$ cat config.mk
export PLATFORM = ihp-sg13g2
export DESIGN_NAME = sw_led_decoder_flat
export DESIGN_NICKNAME = d
export VERILOG_FILES = /design/src/rtl/sw_led_if.sv /design/src/rtl/sw_led_decoder.sv /design/src/flat_wrapper.sv
export SDC_FILE = /design/constraint.sdc
export NUM_CORES = 1
export LEC_CHECK = 0
export BUFFER_PORTS_ARGS = -buffer_cell sg13g2_buf_2
export CAP_MARGIN = 20
export CORE_ASPECT_RATIO = 0.7
export CORE_UTILIZATION = 35
export DETAILED_ROUTE_END_ITERATION = 16
export GPL_ROUTABILITY_DRIVEN = 1
export SLEW_MARGIN = 20
export SYNTH_ARGS = -nofsm -noshare
export SYNTH_HDL_FRONTEND = slang
export SYNTH_SLANG_ARGS = --single-unit
$ cat constraint.sdc
create_clock -name clk -period 1.51 [get_ports clk]
set_input_delay 0.302 -clock clk [delete_from_list [all_inputs] [get_ports clk]]
set_output_delay 0.302 -clock clk [all_outputs]
set_load 0.01 [all_outputs]
$ cat src/rtl/sw_led_if.sv
// sw_led_if: index request in, LED bank and status out, between the encoder/CPU side and the decoder
interface sw_led_if #(
    parameter int ADDR_W = 4,
    parameter int N_LED  = 16
);
    logic [ADDR_W-1:0] addr;
    logic              addr_valid;
    logic [N_LED-1:0]  led;
    logic [ADDR_W-1:0] cur_addr;
    logic              blinking;
    logic              chg_pulse;

    modport master (output addr, addr_valid, input led, cur_addr, blinking, chg_pulse);
    modport slave  (input addr, addr_valid, output led, cur_addr, blinking, chg_pulse);
endinterface

$ cat src/rtl/sw_led_decoder.sv
// sw_led_decoder: one-hot LED drive for a switch index, blinking to announce each new index
module sw_led_decoder #(
    parameter int N_LED        = 16,
    parameter int ADDR_W       = 4,
    parameter int BLINK_PERIOD = 25_000_000,
    parameter int BLINK_PHASES = 6
) (
    input logic    clk,
    input logic    rst,
    sw_led_if.slave bus
);
    localparam int CW = BLINK_PERIOD > 1 ? $clog2(BLINK_PERIOD) : 1;
    localparam int PW = $clog2(BLINK_PHASES + 1);

    typedef enum logic [1:0] {IDLE, BLINK, STEADY} state_t;

    state_t            state, state_n;
    logic [CW-1:0]     cnt, cnt_n;
    logic [PW-1:0]     phase, phase_n;
    logic              lit, lit_n;
    logic [ADDR_W-1:0] cur, cur_n;
    logic [N_LED-1:0]  led_n;
    logic              accept;

    assign accept       = bus.addr_valid && (state == IDLE || bus.addr != cur);
    assign bus.cur_addr = cur;
    assign bus.blinking = state == BLINK;

    always_comb begin
        state_n = state;
        cnt_n   = cnt;
        phase_n = phase;
        lit_n   = lit;
        cur_n   = cur;
        if (accept) begin
            state_n = BLINK;
            cnt_n   = '0;
            phase_n = '0;
            lit_n   = 1'b1;
            cur_n   = bus.addr;
        end else if (state == BLINK) begin
            if (cnt == CW'(BLINK_PERIOD - 1)) begin
                cnt_n   = '0;
                lit_n   = !lit;
                phase_n = phase + 1'b1;
                // even phase count means lit is already back on when the blink ends
                if (phase_n == PW'(BLINK_PHASES)) begin
                    state_n = STEADY;
                    phase_n = '0;
                end
            end else begin
                cnt_n = cnt + 1'b1;
            end
        end
        led_n = (state_n == STEADY || (state_n == BLINK && lit_n)) ? N_LED'(1) << cur_n : '0;
    end

    always_ff @(posedge clk) begin
        if (rst) begin
            state         <= IDLE;
            cnt           <= '0;
            phase         <= '0;
            lit           <= 1'b0;
            cur           <= '0;
            bus.led       <= '0;
            bus.chg_pulse <= 1'b0;
        end else begin
            state         <= state_n;
            cnt           <= cnt_n;
            phase         <= phase_n;
            lit           <= lit_n;
            cur           <= cur_n;
            bus.led       <= led_n;
            bus.chg_pulse <= accept;
        end
    end
endmodule
$ cat src/flat_wrapper.sv
// flat-port wrapper written by rule: the top's interface ports become plain ports
module sw_led_decoder_flat 
#(
    parameter int N_LED        = 16,
    parameter int ADDR_W       = 4,
    parameter int BLINK_PERIOD = 25_000_000,
    parameter int BLINK_PHASES = 6
)
  (clk, rst, bus_addr, bus_addr_valid, bus_led, bus_cur_addr, bus_blinking, bus_chg_pulse);
  sw_led_if #(.ADDR_W(ADDR_W), .N_LED(N_LED)) bus_i ();
  input logic clk;
  input logic rst;
  input wire logic [$bits(bus_i.addr)-1:0] bus_addr;
  input wire logic [$bits(bus_i.addr_valid)-1:0] bus_addr_valid;
  output wire logic [$bits(bus_i.led)-1:0] bus_led;
  output wire logic [$bits(bus_i.cur_addr)-1:0] bus_cur_addr;
  output wire logic [$bits(bus_i.blinking)-1:0] bus_blinking;
  output wire logic [$bits(bus_i.chg_pulse)-1:0] bus_chg_pulse;
  assign bus_i.addr = bus_addr;
  assign bus_i.addr_valid = bus_addr_valid;
  assign bus_led = bus_i.led;
  assign bus_cur_addr = bus_i.cur_addr;
  assign bus_blinking = bus_i.blinking;
  assign bus_chg_pulse = bus_i.chg_pulse;
  sw_led_decoder #(.N_LED(N_LED), .ADDR_W(ADDR_W), .BLINK_PERIOD(BLINK_PERIOD), .BLINK_PHASES(BLINK_PHASES)) u_core (.clk(clk), .rst(rst), .bus(bus_i));
endmodule
==> metrics.yaml, run 1 <==
ir_drop_uv: 8800
cts_buffers: 9
h-tree-depth: 3
worst_pin_slew_ns: 0.299
grt_overflow: 0
synth_area_mm2: 0.00492
grt_pass1_wl_mm: 13.0
ys_seq_area_frac: 0.518
avgRoutedWirePerCell_um: 20.0
critPathSlowestCell: "or4_1"
clock_latency_ns: 0.18
cp_common_cell: "o21ai_1"
antenna_found_initial: 0
ys_seq_elements: 52
fp-row-count: 25
clk_path_buf_depth: 2
path_clk_slew_ns: 0.03
place_congestion: 0.477
critPathRequiredTime_ns: 1.57
hold_viol: 0
slew_headroom: 0.881
drv_fanout: 0
die_w_um: 177
yosys.cell_types.count: 32
arrival_ns: 1.47
numPortBuffers: 28
path_cells: "nand4_1, buf_2, or4_1, nor4_2, o21ai_1, o21ai_1, buf_8, buf_1, a21oi_2"
leakage_nw: 488
dp_hpwl_mm: 6.31
avgSynthCellArea_um2: 17.3
die_area_mm2: 0.0237
drive_gt1_frac: 0.154
synthCells: 284
drt-initial-drc-count: 63
cts_root_buf: "buf_8"
fin_crit_sh: 0.938
fin_crit_ns: 1.42
hold_ws_ns: 0.299
clock_skew_ns: 0.00289
drtPass1Iterations: 4
maxCapViolCount: 0
crit_fanout: 8
final_cell_mix: "dfrbpq_1 (52), tiehi (52), nor2_1 (35)"
taps: 0
clkSinkCount: 52
utilization: 0.443
cpPeakStageDelay_ns: 0.23
wl_mm: 7.94
core_mm2: 0.0133
track_usage: 0.0483
n_antenna_cell: 0
start_util: 0.369
route.vias.total: 2099
slew_viol_final: 0
syn2layout_area_growth_pct: 20.0
dieHeight_um: 134
cts_tree: "done"
endpoint_kind: "register"
path_class: "reg -> reg"
nets: 402
p_per_area_mw_per_mm2: 476
ioPinCount: 29
status: "finished, final reports clean"
r2r-start: "u_core.cnt[2]"
detail-route-antenna-nets: 0
crit_path_start: "u_core.cnt[2]"
first_global_vias: 2200
avgViaCountPerCell: 5.29
hp-class: "in -> reg"
grt_max_degree: 9
start_kind: "register"
ys.flop_type: "dfrbpq_1"
fmax_ghz: 0.706
drc: 0
min_from: "rst"
ys_warn_count: 1
setup_viol_count_final: 0
## cells in the mapped netlist (all sizes together), types with 2 or more instances
cell type,instances,area share
a21o,2,0.0052
a21oi,27,0.061
and2,4,0.0074
and3,2,0.0052
and4,4,0.012
buf,13,0.036
dfrbpq,52,0.52
inv,10,0.011
nand2,36,0.054
nand2b,12,0.023
nand3,10,0.018
nand3b,5,0.013
nand4,12,0.027
nor2,35,0.052
nor2b,2,0.0037
nor3,5,0.0092
nor4,4,0.015
o21ai,10,0.018
or2,2,0.0037
or3,2,0.0052
or4,3,0.0089
xnor2,15,0.044
xor2,15,0.044
## worst max-delay path: cells and delay by family, from the launching register on
kind / cells / cell delay (ns)
simple gates: 3 / 0.47
buf+inv: 3 / 0.33
compound gates: 3 / 0.28
flops: 1 / 0.21
## routing by layer
layer,wire [um],GRT usage,vias to the layer above
Metal2,3940,0.111,917
Metal4,60,0,0
Metal3,3940,0.0846,12
Metal1,-,-,1170
Metal5,0,0,-
## final cells by class
cell class	count	area, um2
Clock buffer	9	212
Fill cell	806	7430
Clock inverter	4	21.8
Sequential cell	52	2550
Tie cell	52	377
Multi-Input combinational cell	208	2150
Timing Repair Buffer	62	543
Inverter	10	54.4
## worst paths after layout
path	end	slack, ns	cells past startpoint
worst max register to register	u_core.bus.led[15]	0.09	9
worst min-delay path	u_core.lit	0.30	2
worst max-delay path	u_core.bus.led[15]	0.09	9
worst min register to register	u_core.phase[2]	0.31	2
## power by group
group          switching [mW]  internal [mW]  total (mW)
clock                   0.333          0.446       0.780
combinational          0.0868         0.0515       0.138
sequential            0.00924           1.88        1.89
total                   0.429           2.38        2.81
## cell families after synthesis
logic type                after synthesis  share of synthesized area
and+or+nand+nor                       138                      0.257
DFF                                    52                      0.518
AOI/OAI and AO/OA                      39                     0.0845
xor gates and xnor gates               30                     0.0885
buffers and inverters                  23                     0.0468
muxes                                   1                    0.00369
other                                   1                    0.00148
## registers in the layout (all words and copies together), names as in the netlist
name                  cells
u_core.bus.chg_pulse      1
u_core.bus.cur_addr       4
u_core.bus.led           16
u_core.cnt               25
u_core.lit                1
u_core.phase              3
u_core.state              2
## metrics by stage
| stage | cell area, um2 | setup TNS, ns | setup WS, ns | std cells | power, mW |
|---|---|---|---|---|---|
| finish | 5900 | 0 | 0.0938 | 397 | 2.81 |
| global route | 5900 | -0.0104 | -0.00463 | 397 | 2.91 |
| CTS | 5890 | 0 | 0.0431 | 396 | 2.84 |
| detailed placement | 5650 | 0 | 0.00637 | 383 | 2.05 |
| global placement | 5650 | 0 | 0.0557 | 383 | 2.05 |
| floorplan | 5290 | 0 | 0.199 | 335 | 2.00 |
## timing repair
| item | 4_1_cts | 5_1_grt |
|---|---|---|
| pin swaps | 0 | 2 |
| hold buffers | 0 | 0 |
| setup endpoints to repair | 1 | 17 |
| resized for setup | 1 | 1 |
| setup buffers | 0 | 1 |
Note: power is estimated with default switching activity, not from simulation.
==> inputs of run 2 (changes only) <==
REMOVE_ABC_BUFFERS = 1   (was unset)
==> metrics.yaml, run 2 (synthesis results as in run 1) <==
status: "finished, final reports clean"
rrSetupSlack_ns: 0.1
grt_max_degree: 9
taps: 0
place_congestion: 0.443
avgViaCountPerCell: 5.34
h-tree-depth: 3
route.vias.total: 2135
wl_mm: 8.34
clk_path_buf_depth: 2
path_class: "reg -> reg"
core_mm2: 0.0133
nets: 405
first_global_vias: 2208
drtPass1Iterations: 4
clock_latency_ns: 0.18
leakage_nw: 485
critPathSlowestCell: "or4_1"
fin_crit_ns: 1.41
slew_viol_final: 0
die_w_um: 177
dieHeight_um: 134
critPathRequiredTime_ns: 1.56
crit_fanout: 8
endpoint_kind: "register"
final_cells: 400
drv_fanout: 0
maxCapViolCount: 0
tns_ns: 0
clock_skew_ns: 0.00347
ioPinCount: 29
grt_overflow: 0
antenna_found_initial: 0
power_mw: 2.82
hp-class: "reg -> reg"
cts_root_buf: "buf_8"
detail-route-antenna-nets: 0
slew_headroom: 0.874
worst_pin_slew_ns: 0.316
placedCellCount: 384
cts_buffers: 9
setup_viol_count_final: 0
fmax_ghz: 0.708
grt_pass1_wl_mm: 13.3
utilization: 0.444
fin_crit_sh: 0.935
hold_viol: 0
top_register: "u_core.cnt"
drive_gt1_frac: 0.163
cpPeakStageDelay_ns: 0.27
track_usage: 0.0500
path_cells: "and3_2, nand4_1, or4_1, nor4_2, o21ai_1, buf_4, a21oi_1"
die_area_mm2: 0.0237
final_cell_mix: "dfrbpq_1 (52), tiehi (52), nor2_1 (35)"
numPortBuffers: 28
start_kind: "register"
cts_tree: "done"
ir_drop_uv: 7440
clkSinkCount: 52
syn2layout_area_growth_pct: 20.4
avgRoutedWirePerCell_um: 20.9
cp_num_buf_inv: 1
dp_hpwl_mm: 6.71
drt-initial-drc-count: 105
path_clk_slew_ns: 0.03
drc: 0
start_util: 0.369
path_delay_family: "simple AND/OR/NAND/NOR gates"
n_antenna_cell: 0
fp-row-count: 25
largest_reg_flops: 25
arrival_ns: 1.46
hold_ws_ns: 0.322
p_per_area_mw_per_mm2: 477
-- run 2: path summary, 6_finish.rpt --
kind                                      from           endpoint  cells past startpoint
worst min register to register   u_core.cnt[6]      u_core.cnt[6]                      2
worst min-delay path             u_core.cnt[6]      u_core.cnt[6]                      2
worst max-delay path            u_core.cnt[13]  u_core.bus.led[6]                      7
worst max register to register  u_core.cnt[13]  u_core.bus.led[6]                      7
-- run 2: repair_timing --
action,CTS,global route
endpoints found under the setup margin,0,23
gates resized for setup,0,9
hold buffers,0,0
setup buffers,0,3
-- run 2: power by group --
group          switching [mW]  internal, mW
Clock                   0.346         0.447
Combinational          0.0894        0.0501
Sequential            0.00784          1.88
Total                   0.443          2.38
-- run 2: final cells by class --
| type | count | area, um2 |
|---|---|---|
| fill | 818 | 7420 |
| sequential | 52 | 2550 |
| multi-input combinational | 208 | 2150 |
| timing repair buffer | 65 | 555 |
| tie | 52 | 377 |
| clock buffer | 9 | 212 |
| inverter | 10 | 54.4 |
| clock inverter | 4 | 21.8 |
-- run 2: routing by layer --
layer | up-vias | share of wire | routed length [um] | global-route usage
Metal4 | 0 | 0.0067 | 56 | 0
Metal1 | 1175 | - | - | -
Metal5 | - | 0 | 0 | 0
Metal2 | 948 | 0.50 | 4150 | 0.114
Metal3 | 12 | 0.50 | 4140 | 0.0884
-- run 2: tightest hold or removal path, cell delays in order (launching register included) --
cell      delay, ns
dfrbpq_1       0.20
a21oi_1        0.05
nor3_1         0.03
-- run 2: per-stage QoR --
| step | worst slack, ns | instance area [um2] |
|---|---|---|
| finish | 0.0977 | 5920 |
| global route | -0.00710 | 5920 |
| CTS | 0.0294 | 5860 |
| detailed placement | -0.0131 | 5630 |
| global placement | 0.0243 | 5630 |
| floorplan | -0.192 | 5110 |
==> inputs of run 3 (changes only) <==
CORE_ASPECT_RATIO = unset   (was 0.7)
==> metrics.yaml, run 3 (synthesis results as in run 1) <==
status: "finished, final reports clean"
final_common_cell: "tiehi"
grt_overflow: 0
worst-r2r-cell-count: 8
taps: 0
wl_mm: 7.77
r2r-start: "u_core.cnt[1]"
path_class: "reg -> reg"
nets: 404
fin_crit_sh: 0.923
fmax_ghz: 0.718
cts_root_buf: "buf_4"
final_cell_mix: "tiehi (52), dfrbpq_1 (48), nor2_1 (35)"
route.vias.total: 2120
drc: 0
core_mm2: 0.0134
crit_fanout: 8
placedCellCount: 381
start_kind: "register"
n_antenna_cell: 0
start_util: 0.367
cts_tree: "done"
dp_hpwl_mm: 6.08
slew_headroom: 0.895
top_register: "u_core.cnt"
postCtsHoldBufs: 0
final_cells: 399
ir_drop_uv: 5280
clock_skew_ns: 0.00768
critPathRequiredTime_ns: 1.61
min_from: "rst"
wl_metal3_mm: 3.51
hold_viol: 0
crit_path_start: "u_core.cnt[1]"
ioPinCount: 29
drive_gt1_frac: 0.170
drtPass1Iterations: 4
setup_viol_count_final: 0
grt_pass1_wl_mm: 12.9
utilization: 0.437
drt-initial-drc-count: 126
numPortBuffers: 28
antenna_found_initial: 0
clkSinkCount: 52
wl_metal4_um: 57
syn2layout_area_growth_pct: 19.0
endpoint_kind: "register"
first_global_vias: 2171
worst_pin_slew_ns: 0.262
seq_area_mm2: 0.00255
wl_metal2_mm: 4.20
hold_ws_ns: 0.240
p_per_area_mw_per_mm2: 436
grt_max_degree: 9
arrival_ns: 1.49
rsz0062_at_grt: "false"
cts_buffers: 9
clk_path_buf_depth: 2
hp-class: "in -> reg"
slew_viol_final: 0
h-tree-depth: 3
maxCapViolCount: 0
avgRoutedWirePerCell_um: 19.5
leakage_nw: 488
detail-route-antenna-nets: 0
avgViaCountPerCell: 5.31
min_path_cells: 2
multiInputGateArea_mm2: 0.00215
path_clk_slew_ns: 0.05
dieHeight_um: 154
die_w_um: 154
clock_latency_ns: 0.23
drv_fanout: 0
die_area_mm2: 0.0236
place_congestion: 0.448
fp-row-count: 30
track_usage: 0.0469
fin_crit_ns: 1.39
largest_reg_flops: 25
fillers: 834
## run 3: repair_timing
action	CTS	global route
setup endpoints to repair	1	18
gates cloned	0	0
setup buffers	0	5
resized for setup	0	9
pin swaps	1	5
hold endpoints to repair	0	0
## run 3: layout make-up
| class | instances | share of cell area |
|---|---|---|
| clock buffer | 9 | 0.0223 |
| clock inverter | 4 | 0.00372 |
| inverter | 10 | 0.00930 |
| multi-input combinational | 208 | 0.367 |
| sequential | 52 | 0.437 |
| tie | 52 | 0.0645 |
| timing repair buffer | 64 | 0.0961 |
## run 3: metal layers
metal	GRT usage	share of wire
Metal2	0.113	0.54
Metal5	0	0
Metal3	0.0786	0.45
Metal4	0	0.0073
## run 3: worst max-delay path: stages, from the launching register on
cell	delay [ns]
dfrbpq_2	0.21
nand4_1	0.13
buf_1	0.09
or4_1	0.21
nor4_2	0.18
mux2_1	0.14
nand2_2	0.08
buf_4	0.13
a21oi_1	0.08
## run 3: power by group
| part | total (mW) | switching [mW] | internal (mW) |
|---|---|---|---|
| Combinational | 0.139 | 0.0874 | 0.0517 |
| Clock | 0.527 | 0.298 | 0.228 |
| Sequential | 1.88 | 0.00723 | 1.88 |
## run 3: worst paths after layout
| check | end | slack, ns |
|---|---|---|
| worst min register to register | u_core.phase[2] | 0.31 |
| worst max register to register | u_core.bus.led[9] | 0.12 |
| worst max-delay path | u_core.bus.led[9] | 0.12 |
| worst min-delay path | u_core.state[0] | 0.24 |
## run 3: stage by stage
| stage | setup slack (ns) | TNS (ns) | instance area, um2 | total power [mW] |
|---|---|---|---|---|
| global placement | 0.0324 | 0 | 5640 | 2.04 |
| detailed placement | 0.0129 | 0 | 5640 | 2.05 |
| global route | 0.00586 | 0 | 5850 | 2.64 |
| finish | 0.117 | 0 | 5850 | 2.55 |
| floorplan | -0.192 | -2.90 | 5110 | 1.98 |
| CTS | 0.00676 | 0 | 5790 | 2.57 |
